--- src/rtl/agc_ctrl_pkg.sv ---
// Shared widths, state encodings and error-magnitude helper for the AGC lock controller.
package agc_ctrl_pkg;

   localparam int ERR_W  = 11;
   localparam int REF_W  = 10;
   localparam int INTV_W = 8;

   typedef enum logic [2:0] {
      S_IDLE  = 3'd0,
      S_RSTA  = 3'd1,
      S_RAMP  = 3'd2,
      S_ACQ   = 3'd3,
      S_LOCK  = 3'd4,
      S_FAULT = 3'd5
   } agc_state_e;

   localparam logic [2:0] ST_IDLE  = S_IDLE;
   localparam logic [2:0] ST_RSTA  = S_RSTA;
   localparam logic [2:0] ST_RAMP  = S_RAMP;
   localparam logic [2:0] ST_ACQ   = S_ACQ;
   localparam logic [2:0] ST_LOCK  = S_LOCK;
   localparam logic [2:0] ST_FAULT = S_FAULT;

   // Unsigned magnitude in the same width; the most negative code maps to 1024 without wrapping.
   function automatic logic [ERR_W-1:0] err_mag(input logic [ERR_W-1:0] err);
      logic [ERR_W-1:0] mag;
      if (err[ERR_W-1]) begin
         mag = ~err + 11'd1;
      end else begin
         mag = err;
      end
      return mag;
   endfunction

endpackage

--- src/rtl/agc_tol_counter.sv ---
// Consecutive-event counter: saturates at TERM, synchronous clear wins over increment,
// hit_o flags the increment that reaches (or re-reaches) TERM.
module agc_tol_counter #(
   parameter int TERM = 64
) (
   input  logic clk,
   input  logic rst,
   input  logic clr_i,
   input  logic inc_i,
   output logic hit_o
);

   localparam int CW = $clog2(TERM + 1);

   logic [CW-1:0] cnt_q;
   logic [CW-1:0] cnt_d;

   // Next count: clear, saturating increment, or hold.
   always_comb begin
      cnt_d = cnt_q;
      if (clr_i) begin
         cnt_d = '0;
      end else if (inc_i && (cnt_q != CW'(TERM))) begin
         cnt_d = cnt_q + CW'(1);
      end else begin
         cnt_d = cnt_q;
      end
   end

   // Count register.
   always_ff @(posedge clk) begin
      if (rst) begin
         cnt_q <= '0;
      end else begin
         cnt_q <= cnt_d;
      end
   end

   assign hit_o = inc_i && (cnt_q >= CW'(TERM - 1));

endmodule

--- src/rtl/agc_lock_ctrl.sv ---
// AGC reset/reference sequencer with lock supervision, acquisition timeout and retry/fault.
// Optional reference ramp after reset is enabled by defining AGC_CTRL_RAMP_EN.
module agc_lock_ctrl
   import agc_ctrl_pkg::*;
#(
   parameter int RST_CYCLES   = 16,
   parameter int LOCK_TOL     = 8,
   parameter int UNLOCK_TOL   = 32,
   parameter int LOCK_COUNT   = 64,
   parameter int UNLOCK_COUNT = 16,
   parameter int ACQ_TIMEOUT  = 4096,
`ifdef AGC_CTRL_RAMP_EN
   parameter int MAX_RETRY    = 3,
   parameter int RAMP_STEP    = 16
`else
   parameter int MAX_RETRY    = 3
`endif
) (
   input  logic              clk,
   input  logic              rst,
   input  logic              i_enable,
   input  logic [REF_W-1:0]  i_target_ref,
   input  logic [INTV_W-1:0] i_fast_interval,
   input  logic [INTV_W-1:0] i_slow_interval,
   input  logic [ERR_W-1:0]  i_err,
   input  logic              i_err_valid,
   output logic              o_agc_rst,
   output logic [REF_W-1:0]  o_ref_data,
   output logic [INTV_W-1:0] o_sample_interval,
   output logic              o_locked,
   output logic              o_fault,
   output logic [2:0]        o_state
);

   localparam int RCW = $clog2(RST_CYCLES + 1);
   localparam int TCW = $clog2(ACQ_TIMEOUT + 1);
   localparam int YCW = $clog2(MAX_RETRY + 1);

`ifdef AGC_CTRL_RAMP_EN
   localparam logic [2:0] ST_POST_RST = ST_RAMP;
`else
   localparam logic [2:0] ST_POST_RST = ST_ACQ;
`endif

   logic [2:0]        state_q,   state_d;
   logic [RCW-1:0]    rcnt_q,    rcnt_d;
   logic [TCW-1:0]    tcnt_q,    tcnt_d;
   logic [YCW-1:0]    retry_q,   retry_d;
   logic              agc_rst_q, agc_rst_d;
   logic [REF_W-1:0]  ref_q,     ref_d;
   logic [INTV_W-1:0] intv_q,    intv_d;
   logic              locked_q,  locked_d;
   logic              fault_q,   fault_d;

   logic [ERR_W-1:0]  err_abs_s;
   logic              in_acq_s, in_lock_s, state_chg_s;
   logic              lock_inc_s, lock_clr_s, lock_hit_s;
   logic              unl_inc_s,  unl_clr_s,  unl_hit_s;
   logic              tmo_s;

   assign err_abs_s   = err_mag(i_err);
   assign in_acq_s    = (state_q == ST_ACQ);
   assign in_lock_s   = (state_q == ST_LOCK);
   assign state_chg_s = (state_d != state_q);

   // The error stream only matters in ACQ and LOCK; counters restart on every state change.
   assign lock_inc_s = in_acq_s && i_err_valid && (err_abs_s <= ERR_W'(LOCK_TOL));
   assign lock_clr_s = !in_acq_s || state_chg_s ||
                       (i_err_valid && (err_abs_s > ERR_W'(LOCK_TOL)));
   assign unl_inc_s  = in_lock_s && i_err_valid && (err_abs_s > ERR_W'(UNLOCK_TOL));
   assign unl_clr_s  = !in_lock_s || state_chg_s ||
                       (i_err_valid && (err_abs_s <= ERR_W'(UNLOCK_TOL)));
   assign tmo_s      = in_acq_s && i_err_valid && (tcnt_q >= TCW'(ACQ_TIMEOUT - 1));

   agc_tol_counter #(.TERM(LOCK_COUNT)) u_lock_cnt (
      .clk   (clk),
      .rst   (rst),
      .clr_i (lock_clr_s),
      .inc_i (lock_inc_s),
      .hit_o (lock_hit_s)
   );

   agc_tol_counter #(.TERM(UNLOCK_COUNT)) u_unlock_cnt (
      .clk   (clk),
      .rst   (rst),
      .clr_i (unl_clr_s),
      .inc_i (unl_inc_s),
      .hit_o (unl_hit_s)
   );

`ifdef AGC_CTRL_RAMP_EN
   logic [REF_W:0]   ramp_sum_s;
   logic [REF_W-1:0] ramp_next_s;

   assign ramp_sum_s  = {1'b0, ref_q} + (REF_W + 1)'(RAMP_STEP);
   assign ramp_next_s = (ramp_sum_s >= {1'b0, i_target_ref}) ? i_target_ref
                                                             : ramp_sum_s[REF_W-1:0];
`endif

   // Next-state logic; a low enable overrides every other event.
   always_comb begin
      state_d = state_q;
      if (!i_enable) begin
         state_d = ST_IDLE;
      end else begin
         case (state_q)
            ST_IDLE: state_d = ST_RSTA;
            ST_RSTA: begin
               if (rcnt_q >= RCW'(RST_CYCLES - 1)) begin
                  state_d = ST_POST_RST;
               end else begin
                  state_d = ST_RSTA;
               end
            end
`ifdef AGC_CTRL_RAMP_EN
            ST_RAMP: begin
               if (ref_q == i_target_ref) begin
                  state_d = ST_ACQ;
               end else begin
                  state_d = ST_RAMP;
               end
            end
`endif
            ST_ACQ: begin
               if (lock_hit_s) begin
                  state_d = ST_LOCK;
               end else if (tmo_s) begin
                  state_d = (retry_q == YCW'(MAX_RETRY)) ? ST_FAULT : ST_RSTA;
               end else begin
                  state_d = ST_ACQ;
               end
            end
            ST_LOCK: begin
               if (unl_hit_s) begin
                  state_d = ST_ACQ;
               end else begin
                  state_d = ST_LOCK;
               end
            end
            ST_FAULT: state_d = ST_FAULT;
            default:  state_d = ST_IDLE;
         endcase
      end
   end

   // Reset-hold timer, acquisition sample counter and retry bookkeeping.
   always_comb begin
      rcnt_d  = '0;
      tcnt_d  = '0;
      retry_d = retry_q;
      if ((state_q == ST_RSTA) && (state_d == ST_RSTA) && (rcnt_q != RCW'(RST_CYCLES))) begin
         rcnt_d = rcnt_q + RCW'(1);
      end else if ((state_q == ST_RSTA) && (state_d == ST_RSTA)) begin
         rcnt_d = rcnt_q;
      end else begin
         rcnt_d = '0;
      end
      if (in_acq_s && (state_d == ST_ACQ)) begin
         if (i_err_valid && (tcnt_q != TCW'(ACQ_TIMEOUT))) begin
            tcnt_d = tcnt_q + TCW'(1);
         end else begin
            tcnt_d = tcnt_q;
         end
      end else begin
         tcnt_d = '0;
      end
      if ((state_q == ST_IDLE) || (state_d == ST_IDLE)) begin
         retry_d = '0;
      end else if (in_acq_s && (state_d == ST_RSTA) && (retry_q != YCW'(MAX_RETRY))) begin
         retry_d = retry_q + YCW'(1);
      end else begin
         retry_d = retry_q;
      end
   end

   // Output values are decoded from the next state so they change with o_state.
   always_comb begin
      agc_rst_d = 1'b1;
      ref_d     = '0;
      intv_d    = i_fast_interval;
      locked_d  = 1'b0;
      fault_d   = 1'b0;
      case (state_d)
         ST_IDLE, ST_RSTA: begin
            agc_rst_d = 1'b1;
            ref_d     = '0;
         end
`ifdef AGC_CTRL_RAMP_EN
         ST_RAMP: begin
            agc_rst_d = 1'b0;
            ref_d     = ramp_next_s;
         end
`endif
         ST_ACQ: begin
            agc_rst_d = 1'b0;
            ref_d     = i_target_ref;
         end
         ST_LOCK: begin
            agc_rst_d = 1'b0;
            ref_d     = i_target_ref;
            intv_d    = i_slow_interval;
            locked_d  = 1'b1;
         end
         ST_FAULT: begin
            agc_rst_d = 1'b1;
            fault_d   = 1'b1;
         end
         default: begin
            agc_rst_d = 1'b1;
            ref_d     = '0;
         end
      endcase
   end

   // State, counters and registered outputs.
   always_ff @(posedge clk) begin
      if (rst) begin
         state_q   <= ST_IDLE;
         rcnt_q    <= '0;
         tcnt_q    <= '0;
         retry_q   <= '0;
         agc_rst_q <= 1'b1;
         ref_q     <= '0;
         intv_q    <= '0;
         locked_q  <= 1'b0;
         fault_q   <= 1'b0;
      end else begin
         state_q   <= state_d;
         rcnt_q    <= rcnt_d;
         tcnt_q    <= tcnt_d;
         retry_q   <= retry_d;
         agc_rst_q <= agc_rst_d;
         ref_q     <= ref_d;
         intv_q    <= intv_d;
         locked_q  <= locked_d;
         fault_q   <= fault_d;
      end
   end

   assign o_agc_rst         = agc_rst_q;
   assign o_ref_data        = ref_q;
   assign o_sample_interval = intv_q;
   assign o_locked          = locked_q;
   assign o_fault           = fault_q;
   assign o_state           = state_q;

endmodule

--- config.mk ---
export PLATFORM = asap7
export DESIGN_NAME = agc_lock_ctrl
export DESIGN_NICKNAME = d
export VERILOG_FILES = /design/src/rtl/agc_ctrl_pkg.sv /design/src/rtl/agc_tol_counter.sv /design/src/rtl/agc_lock_ctrl.sv
export SDC_FILE = /design/constraint.sdc
export NUM_CORES = 1
export LEC_CHECK = 0
export BUFFER_PORTS_ARGS = -buffer_cell BUFx2_ASAP7_75t_R
export CAP_MARGIN = 30
export CORE_ASPECT_RATIO = 0.7
export CORE_MARGIN = 1
export CORE_UTILIZATION = 55
export CORNER = BC
export CTS_BUF_LIST = BUFx8_ASAP7_75t_R
export CTS_CLUSTER_SIZE = 20
export DETAILED_ROUTE_END_ITERATION = 8
export PLACE_DENSITY = 0.81
export SETUP_SLACK_MARGIN = 50.0
export SLEW_MARGIN = 15
export SYNTH_ARGS = -nofsm -noshare
export SYNTH_HDL_FRONTEND = slang
export SYNTH_SLANG_ARGS = --single-unit
--- constraint.sdc ---
# times in ps, capacitances in fF
create_clock -name clk -period 600 [get_ports clk]
set_input_delay 90 -clock clk [delete_from_list [all_inputs] [get_ports clk]]
set_output_delay 90 -clock clk [all_outputs]
set_load 2 [all_outputs]
==> metrics.txt, run 1 <==
ratio of cells with drive above 1 in the final layout 36.6%; Worst Clk Skew about 3.3 ps; top post-synthesis cells by area DFFHQNx1, AND2x2, AND3x1; CTS HTree Levels 2; RSZ-0062 raised after global routing false; peak supply drop 2540 uV; final non-filler cell total 413; Placed Cells 405; vias 2781; Hold Slack 36.3 ps; Layout fillers between 300 and 400; Critical R2R Launch u_lock_cnt.cnt_q[0]$_SDFFE_PP0P_; Port Buffers 64; CTS Buf Count 5; Critical Path RT 631 ps; Hold Path Class reg -> reg; RD Place Congestion 0.546; pwr dens about 5500 nW/um^2; Worst Reg2Reg Path Length in Cells 7; worst setup margin 296 ps; Die Height 9.05 um; hold path startpoint retry_q[1]$_SDFFE_PP0P_; run status finished clean; MaxCap Viol Count 0; Net Count, Synth roughly 340; WHS Path Cells 1; Routed WL per cell 1.56 um; clk buf depth 2; CTS tree done; Area Overhead vs Synth 16.5%; Relative slew margins 76.1%; CP cell instances BUFx2 > OR5x1 > OR3x1 > AO21x1 > OR4x2 > OR5x1 > XOR2x2 > AND3x2; Top cell by count, worst path OR5x1; Clock Latency Late Sink about 39 ps; Yosys warning count 1; synth cell count leaders DFFHQNx1, INVx1, AND2x2, AND3x1, AND4x1; GRT M2 Usage 17.0%; fin crit period 304 ps; Tcrit/Tclk final between 50% and 60%; CTS sink cnt 55; Distinct cells, synth 40; first-pass GRT wire length 1080 um; LEAKAGE ~28 nW; reg2reg end o_sample_interval[5]$_SDFF_PP0_; M3 usage 13.4%; Starting Density 57.7%; Final Max Slew Viols 0; CP Capture Type flop; ys flop type DFFHQNx1; post-CTS sizing 0; 1st-pass router iterations 2; GR peak layer M2; post-synth top area share roughly 40%; Synth Instances 301; Root Buffer BUFx8; Core Area 67.8 sq um; pre-CTS WS roughly 250 ps; HPWL after DPL 508 um; M4 Track Usage GR 2.55%; row cnt 25; Reg2Reg Setup Slack about 340 ps; Async SR Flop Fraction 0%; CP Class in -> reg; vias in the first global route 2546; Setup crit start kind input pin; Bufs and invs on worst path 1; Detailed Route WL around 650 um; biggest area consumer among synthesized cells DFFHQNx1; footprint of the multi-input gates between 20 and 25 sq um; total grt overflow 0; most common cell in the netlist DFFHQNx1; sequential fraction of the synthesis area 41.0%; critical path data arrival time ~340 ps; io pins 65; setup TNS 0 ps; # nets final 403; FMAX 3290 MHz; Least-Margin Pin Slew 76.4 ps; via/cell ratio between 6 and 7; syn_area_per_cell 0.130 sq um; # DRC 0; Die Area 109 sq um; # setup viols final 0; largest net degree at the start of global routing 19; WHS Endpoint retry_q[1]$_SDFFE_PP0P_; Crit-path slowest cell OR5x1; crit-path max cell delay 48 ps; clock transition at the registers of the reported paths about 15 ps; cts hold-fix bufs 0; initial DRC count 86; DRT antenna net count 0; Die Wd 12.1 um; FF+latch area 16.0 sq um; crit-path max FO 6; delay-heaviest family, CP simple AND/OR/NAND/NOR gates; count of final hold-check violations 0; postcts setup bufs 0; GRT Total Usage 7.53%; Ant. Diodes 0; synthesized cell area just under 40 sq um; number of synthesized register bits 55
[metrics by stage]
stage	total power, mW	util [%]	area (sq um)
2_1_floorplan	0.156	-	39.1
3_3_place_gp	0.164	65.5	44.4
3_5_place_dp	0.164	65.5	44.4
4_1_cts	0.251	67.2	45.5
5_1_grt	0.256	67.2	45.5
6_report	0.251	67.2	45.5
[worst max-delay path by stage]
stage	from	endpoint	slack, ps	cells after the start
after global routing	i_err[4]	u_lock_cnt.cnt_q[4]$_SDFFE_PP0P_	293	8
after detailed placement	i_err[4]	u_lock_cnt.cnt_q[4]$_SDFFE_PP0P_	251	8
after floorplan	i_err[10]	u_lock_cnt.cnt_q[4]$_SDFFE_PP0P_	274	8
final	i_err[4]	u_lock_cnt.cnt_q[4]$_SDFFE_PP0P_	296	8
after CTS	i_err[4]	u_lock_cnt.cnt_q[4]$_SDFFE_PP0P_	296	8
after global placement	i_err[4]	u_lock_cnt.cnt_q[4]$_SDFFE_PP0P_	252	8
[registers in the layout, summed over array words and instances, names as in the netlist]
name and count:
u_unlock_cnt.cnt_q 5, u_lock_cnt.cnt_q 7, o_sample_interval 8, tcnt_q 13, o_fault 1, rcnt_q 4
o_locked 1, o_state 3, o_ref_data 10, o_agc_rst 1, retry_q 2
[cell usage in the layout, fill, tap and decap left out, types with 2 or more instances in the layout]
master,Yosys,routed
OR4x1,10,10
AOI21x1,4,4
NOR3x1,2,2
AND2x2,30,30
AO21x1,18,18
AOI211x1,3,3
OA21x2,2,2
INVx1,36,36
OR5x1,4,4
XOR2x2,7,7
OR3x1,18,18
AND4x1,19,19
BUFx8,0,5
OR2x2,6,6
BUFx2,5,64
INVx4,0,2
NAND2x1,15,15
OAI21x1,12,12
XNOR2x2,2,2
AND3x1,25,25
NOR2x1,4,4
AND3x2,2,2
DFFHQNx1,55,55
[kinds of logic (layout without fill, tap and decap cells)]
kind of cell | count (synthesis) | count (layout) | share of synthesized area (%)
xor+xnor | 9 | 9 | 3.69
flops | 55 | 55 | 41.0
buf+inv | 48 | 110 | 6.49
simple gates | 142 | 142 | 34.4
compound gates | 47 | 47 | 14.4
[layer usage]
metal  vias up  wire [um]  part of all wire [%]
M1        1162          -                     -
M6           0          0                     0
M3         138        272                    42
M5           2         56                   8.7
M2        1422        270                    42
M4          57         46                   7.1
M7           -          0                     0
[cell type report]
type	count	share of cell area, %
clock inverter	3	0.640
tap	50	3.20
inverter	38	3.75
clock buffer	5	1.92
multi-input combinational	198	45.0
timing repair buffer	64	10.2
sequential	55	35.2
[report_power, final]
group	internal, mW	switching (mW)	total, mW
clock network	0.0417	0.0497	0.0914
registers	0.139	0.000697	0.139
logic	0.0102	0.00945	0.0196
No activity file was read; power rests on OpenSTA's default activity.
==> inputs of run 2 (changes only) <==
==> constraint.sdc (replaced) <==
# times in ps, capacitances in fF
create_clock -name clk -period 280 [get_ports clk]
set_input_delay 42 -clock clk [delete_from_list [all_inputs] [get_ports clk]]
set_output_delay 42 -clock clk [all_outputs]
set_load 2 [all_outputs]
==> run 2 against run 1 <==
Cell count grew 6.5%. Critical path depth rose by 1. Power rose by 110%. Register-to-register slack lost 290 ps. Sequential share of layout area down 2.0 points. Clock skew down 0.82 ps. Utilization up 4.2 points. Clock-buffer cell count is 1 higher. Largest cell class unchanged.
==> metrics.txt, run 2 (synthesis results as in run 1) <==
Final Max Slew Viols 0 (unchanged); # setup viols final 0 (unchanged); crit-path max FO 11 (was 6); ratio of cells with drive above 1 in the final layout 43.8% (was 36.6%); CTS tree done (unchanged); CTS HTree Levels 2 (unchanged); post-route cell area 48.4 sq um (was 45.5 sq um); vias in the first global route 2826 (was 2546); RD Place Congestion 0.552 (was 0.546); # DRC 0 (unchanged); pwr dens 11100 nW/um^2 (was 5500 nW/um^2); Die Wd 12.1 um (unchanged); commonest non-fill, non-tap cells in the layout BUFx2, DFFHQNx1, INVx1 (unchanged); initial DRC count 34 (was 86); Hold Path Class in -> reg (was reg -> reg); DRT antenna net count 0 (unchanged); 1st-pass router iterations 3 (was 2); vias 3003 (was 2781); Worst Clk Skew 2.44 ps (was 3.26 ps); commonest non-fill, non-tap cell in the layout BUFx2 (unchanged); LEAKAGE 32.4 nW (was 28.3 nW); Root Buffer BUFx8 (unchanged); clock transition at the registers of the reported paths 15 ps (about the same); setup TNS 0 ps (unchanged); count of final hold-check violations 0 (unchanged); Hold Slack 14.3 ps (was 36.3 ps); Top cell by count, worst path OR3x1 (was OR5x1); FMAX 4270 MHz; Relative slew margins 84.4% (was 76.1%); Core Area 67.8 sq um (unchanged); final non-filler cell total 440 (was 413); clk buf depth 2 (unchanged); run status finished clean (unchanged); Area Overhead vs Synth 23.8% (was 16.5%); largest net degree at the start of global routing 18 (was 19); total grt overflow 0 (unchanged); final total power 0.535 mW (was 0.251 mW); via/cell ratio 6.83 (was 6.73); row cnt 25 (unchanged); final core utilization 71.4% (was 67.2%); Critical Path RT 315 ps (was 631 ps); crit-path max cell delay 39 ps (was 48 ps); Clock Latency Late Sink 38 ps (was 39 ps); CTS sink cnt 55 (unchanged); peak supply drop 5370 uV (was 2540 uV); Starting Density 57.7% (unchanged); Setup crit start kind flop (was input pin); MaxCap Viol Count 0 (unchanged); HPWL after DPL 551 um (was 508 um); CP cell instances OR4x1 > OR3x1 > AOI221x1 > AOI21x1 > OR3x1 > NAND2x2 > INVx3 > AO21x2 > AND2x2 (was BUFx2 > OR5x1 > OR3x1 > AO21x1 > OR4x2 > OR5x1 > XOR2x2 > AND3x2); Ant. Diodes 0 (unchanged); worst setup margin 45.6 ps (was 296 ps); Placement Cell Area 45.6 sq um (was 44.4 sq um); RSZ-0062 raised after global routing true (was false); Routed WL per cell 1.64 um (was 1.56 um); pre-CTS WS -3.75 ps (was 251 ps); first-pass GRT wire length 1190 um (was 1080 um); io pins 65 (unchanged); GRT Total Usage 8.32% (was 7.53%); Detailed Route WL 722 um (was 645 um); CTS Buf Count 5 (unchanged); Least-Margin Pin Slew 49.9 ps (was 76.4 ps); critical path data arrival time 269 ps (was 335 ps); Placed Cells 418 (was 405); CP Capture Type flop (unchanged); Die Area 109 sq um (unchanged); max reg flops 13 (unchanged); Tcrit/Tclk final roughly 84%; # nets final 431 (was 403); Port Buffers 64 (unchanged); Crit-path slowest cell DFFHQNx1 (was OR5x1); CP Class reg -> reg (was in -> reg); Die Height 9.05 um (unchanged); fin crit period between 200 and 250 ps; Biggest register tcnt_q (unchanged)
==> run 2: cell count changes in the layout (fill, tap and decap cells not counted), moves of 2 or more <==
cell / before / now
AO21x1: 18 / 15
AO21x2: 0 / 3
OR3x2: 0 / 2
INVx4: 2 / 0
OR3x1: 18 / 16
INVx1: 36 / 34
BUFx3: 0 / 23
AND4x2: 1 / 3
BUFx6f: 0 / 3
INVx2: 1 / 4
==> run 2: layer usage <==
metal | track usage, % | wire (um)
M2 | 17.5 | 276
M3 | 16.4 | 331
M4 | 2.88 | 58
M5 | 3.91 | 55
M6 | 0 | 0
M7 | 0 | 0
==> run 2: final timing paths <==
kind                                     from                  endpoint  slack, ps  depth (start not counted)
max          u_lock_cnt.cnt_q[3]$_SDFFE_PP0P_  o_ref_data[2]$_SDFF_PP0_         46                          9
min                           i_target_ref[1]  o_ref_data[1]$_SDFF_PP0_         14                          2
max reg2reg  u_lock_cnt.cnt_q[3]$_SDFFE_PP0P_  o_ref_data[2]$_SDFF_PP0_         46                          9
min reg2reg           retry_q[1]$_SDFFE_PP0P_   retry_q[1]$_SDFFE_PP0P_         37                          1
==> run 2: cell type report <==
cell class / instances / area, sq um
Multi-Input combinational cell: 200 / 20.9
Fill cell: 327 / 19.4
Sequential cell: 55 / 16.1
Timing Repair Buffer: 90 / 7.12
Inverter: 38 / 1.74
Tap cell: 50 / 1.46
Clock buffer: 6 / 1.05
Clock inverter: 1 / 0.0583
==> run 2: what timing repair did <==
| action | 4_1_cts | 5_1_grt |
|---|---|---|
| pin swaps | 11 | 14 |
| setup buffers | 9 | 4 |
| cloned | 2 | 0 |
| hold buffers | 0 | 0 |
| setup endpoints to repair | 41 | 38 |
| gates resized for setup | 12 | 1 |
==> run 2: worst max-delay path: cells and delay by family, from the launching register on <==
| kind | cells | cell delay [ps] |
|---|---|---|
| buffers and inverters | 1 | 7 |
| flip-flops | 1 | 39 |
| AO/OA/AOI/OAI | 3 | 66 |
| AND/OR/NAND/NOR | 5 | 116 |
==> run 2: where the power goes <==
group	internal [mW]	leakage [nW]	total [mW]	switching, mW
registers	0.298	9.03	0.299	0.00142
clock network	0.0985	0.946	0.190	0.0920
logic	0.0244	22.4	0.0458	0.0213
==> inputs of run 3 (changes only) <==
--- a/config.mk
+++ b/config.mk
@@ -9,12 +9,12 @@
 export CAP_MARGIN = 30
 export CORE_ASPECT_RATIO = 0.7
 export CORE_MARGIN = 1
-export CORE_UTILIZATION = 55
+export CORE_UTILIZATION = 51
 export CORNER = BC
 export CTS_BUF_LIST = BUFx8_ASAP7_75t_R
 export CTS_CLUSTER_SIZE = 20
 export DETAILED_ROUTE_END_ITERATION = 8
-export PLACE_DENSITY = 0.81
+export PLACE_DENSITY = 0.79
 export SETUP_SLACK_MARGIN = 50.0
 export SLEW_MARGIN = 15
 export SYNTH_ARGS = -nofsm -noshare
==> constraint.sdc (replaced) <==
# times in ps, capacitances in fF
create_clock -name clk -period 210 [get_ports clk]
set_input_delay 31.5 -clock clk [delete_from_list [all_inputs] [get_ports clk]]
set_output_delay 31.5 -clock clk [all_outputs]
set_load 2 [all_outputs]
==> run 3 against run 2 <==
The run now ends with negative setup slack unresolved. Combinational power up 67%. Wire length up 16%. Global-route usage up 0.30 points. Cell count up 14%. First-iteration DRC count rose to 2.6 times the previous value. Setup slack worse by 68 ps. Critical path depth up 1. Fmax up 1.1%. Register-to-register slack worse by 68 ps. Utilization up 4.2 points. Critical endpoint is now o_ref_data[7]$_SDFF_PP0_.
==> metrics.txt, run 3 (synthesis results as in run 1) <==
Top cell by count, worst path OR3x1 (unchanged); Biggest register tcnt_q (unchanged); Die Area 116 sq um (was 109 sq um); vias in the first global route 3081 (was 2826); Core Area 73.2 sq um (was 67.8 sq um); first-pass GRT wire length 1310 um (was 1190 um); FF+latch area 16.1 sq um (unchanged); run status finished with violations (was finished clean); footprint of the multi-input gates 21.4 sq um (was 20.9 sq um); CTS sink cnt 55 (unchanged); Ant. Diodes 0 (unchanged); fin crit period 232 ps (was 234 ps); # nets final 489 (was 431); Critical R2R Launch u_lock_cnt.cnt_q[0]$_SDFFE_PP0P_ (was u_lock_cnt.cnt_q[3]$_SDFFE_PP0P_); DRT antenna net count 0 (unchanged); Hold Slack 2.93 ps (was 14.3 ps); vias 3288 (was 3003); WHS Path Cells 2 (unchanged); CTS HTree Levels 2 (unchanged); Detailed Route WL 841 um (was 722 um); combinational power share 10.3% (was 8.5%); pwr dens 13500 nW/um^2 (was 11100 nW/um^2); initial DRC count 89 (was 34); ratio of cells with drive above 1 in the final layout 51.4% (was 43.8%); count of final hold-check violations 0 (unchanged); NetSw 0.183 mW (was 0.115 mW); worst setup margin -22.0 ps (was 45.6 ps); Root Buffer BUFx8 (unchanged); reg2reg end o_ref_data[7]$_SDFF_PP0_ (was o_ref_data[2]$_SDFF_PP0_); failing checks negative setup slack; Final Max Slew Viols 0 (unchanged); Worst Reg2Reg Path Length in Cells 10 (was 9); final non-filler cell total 501 (was 440); Least-Margin Pin Slew 38.8 ps (was 49.9 ps); commonest non-fill, non-tap cells in the layout BUFx3, BUFx2, DFFHQNx1 (was BUFx2, DFFHQNx1, INVx1); Worst Clk Skew 3.76 ps (was 2.44 ps); RSZ-0062 raised after global routing true (unchanged); final core utilization 75.5% (was 71.4%); Placed Cells 476 (was 418); Tcrit/Tclk final 110% (was 83.7%); clock transition at the registers of the reported paths 17 ps (was 15 ps); cts hold-fix bufs 0 (unchanged); FMAX 4310 MHz (was 4270 MHz); peak supply drop 6840 uV (was 5370 uV); Starting Density 53.4% (was 57.7%); clk buf depth 2 (unchanged); Relative slew margins 87.9% (was 84.4%); # setup viols final 46 (was 0); hold path startpoint i_target_ref[3] (was i_target_ref[1]); MaxCap Viol Count 0 (unchanged); via/cell ratio 6.56 (was 6.83); CTS tree done (unchanged); Hold Path Class in -> reg (unchanged); GRT Total Usage 8.62% (was 8.32%); io pins 65 (unchanged); CP cell instances OR4x1 > OR3x1 > AOI221x1 > BUFx3 > AOI21x1 > OR3x1 > NAND2x2 > INVx3 > AO21x2 > AND2x2 (was OR4x1 > OR3x1 > AOI221x1 > AOI21x1 > OR3x1 > NAND2x2 > INVx3 > AO21x2 > AND2x2); Critical Path RT 246 ps (was 315 ps); CP Class reg -> reg (unchanged); total grt overflow 0 (unchanged); Area Overhead vs Synth 41.4% (was 23.8%); WHS Endpoint o_ref_data[3]$_SDFF_PP0_ (was o_ref_data[1]$_SDFF_PP0_); Die Height 9.32 um (was 9.05 um); # DRC 0 (unchanged); Crit-path slowest cell DFFHQNx2 (was DFFHQNx1); LEAKAGE 42.0 nW (was 32.4 nW); Clk pwr share 36.4% (was 35.6%); 1st-pass router iterations 4 (was 3); HPWL after DPL 609 um (was 551 um); row cnt 26 (was 25); commonest non-fill, non-tap cell in the layout BUFx3 (was BUFx2); Die Wd 12.5 um (was 12.1 um); internal power 0.562 mW (was 0.421 mW); Setup crit start kind flop (unchanged); Reg2Reg Setup Slack -22 ps (was 46 ps); Routed WL per cell 1.68 um (was 1.64 um); largest net degree at the start of global routing 20 (was 18); RD Place Congestion 0.560 (was 0.552); Port Buffers 64 (unchanged); max reg flops 13 (unchanged); switching share of total power 24.6% (was 21.4%); CP Capture Type flop (unchanged); Clock Latency Late Sink 40 ps (was 38 ps); crit-path max FO 6 (was 11); Layout fillers 332 (was 327); Sequential Power Share 53.3% (was 55.9%); crit-path max cell delay 44 ps (was 39 ps); CTS Buf Count 5 (unchanged); critical path data arrival time 268 ps (was 269 ps)
## run 3: cell types whose count changed in the layout (fill, tap and decap cells not counted), moves of 2 or more
cell	before	now
OR3x2	2	0
OR3x1	16	18
BUFx2	64	58
AND2x2	30	26
BUFx3	23	74
BUFx6f	3	16
AND3x4	0	3
AND2x4	2	5
AND3x1	24	22
## run 3: worst max-delay path, delay by kind of cell (launching register included)
family,cells,cell delay (ps)
AND/OR/NAND/NOR,5,105
AO/OA/AOI/OAI,3,51
flip-flops,1,44
buffers and inverters,2,27
## run 3: power by group through the flow
stage / sequential, mW / clock [mW] / combinational, mW
2_1_floorplan: 0.412 / 0 / 0.0332
3_3_place_gp: 0.411 / 0 / 0.0700
3_5_place_dp: 0.411 / 0 / 0.0708
4_1_cts: 0.398 / 0.272 / 0.0748
5_1_grt: 0.397 / 0.282 / 0.0795
6_report: 0.397 / 0.271 / 0.0766
## run 3: timing repair
action,CTS,global route
endpoints found under the setup margin,57,57
gates cloned,1,1
pin swaps,27,17
resized for setup,26,19
setup buffers,10,5
## run 3: worst max-delay path by stage
stage / start / to / slack (ps)
floorplan: i_err[3] / u_lock_cnt.cnt_q[4]$_SDFFE_PP0P_ / -51
global placement: i_err[3] / u_lock_cnt.cnt_q[4]$_SDFFE_PP0P_ / -51
detailed placement: i_err[3] / u_lock_cnt.cnt_q[4]$_SDFFE_PP0P_ / -53
CTS: u_lock_cnt.cnt_q[0]$_SDFFE_PP0P_ / o_ref_data[6]$_SDFF_PP0_ / -18
global route: u_lock_cnt.cnt_q[0]$_SDFFE_PP0P_ / o_sample_interval[1]$_SDFF_PP0_ / -26
finish: u_lock_cnt.cnt_q[0]$_SDFFE_PP0P_ / o_ref_data[7]$_SDFF_PP0_ / -22
## run 3: layout make-up
cell class,count,share of cell area (%)
clock buffer,5,1.58
clock inverter,3,0.607
inverter,38,3.19
multi-input combinational,199,38.8
sequential,55,29.0
tap,52,2.74
timing repair buffer,149,24.1
## run 3: stage by stage
step | TNS, ps | power (mW) | setup WS [ps] | area (sq um)
floorplan | -1150 | 0.445 | -51.1 | 39.3
global placement | -1823 | 0.481 | -50.8 | 50.7
CTS | -556 | 0.744 | -18.3 | 53.9
detailed placement | -1905 | 0.482 | -52.9 | 50.7
finish | -757 | 0.745 | -22.0 | 55.3
global route | -967 | 0.758 | -25.8 | 55.3
## run 3: layer usage
metal	GRT usage [%]	up-vias	routed length, um
M1	-	1335	-
M2	19.0	1729	306
M3	17.3	170	417
M4	2.87	54	76
M5	2.84	0	40
M6	0	0	0
M7	0	-	0
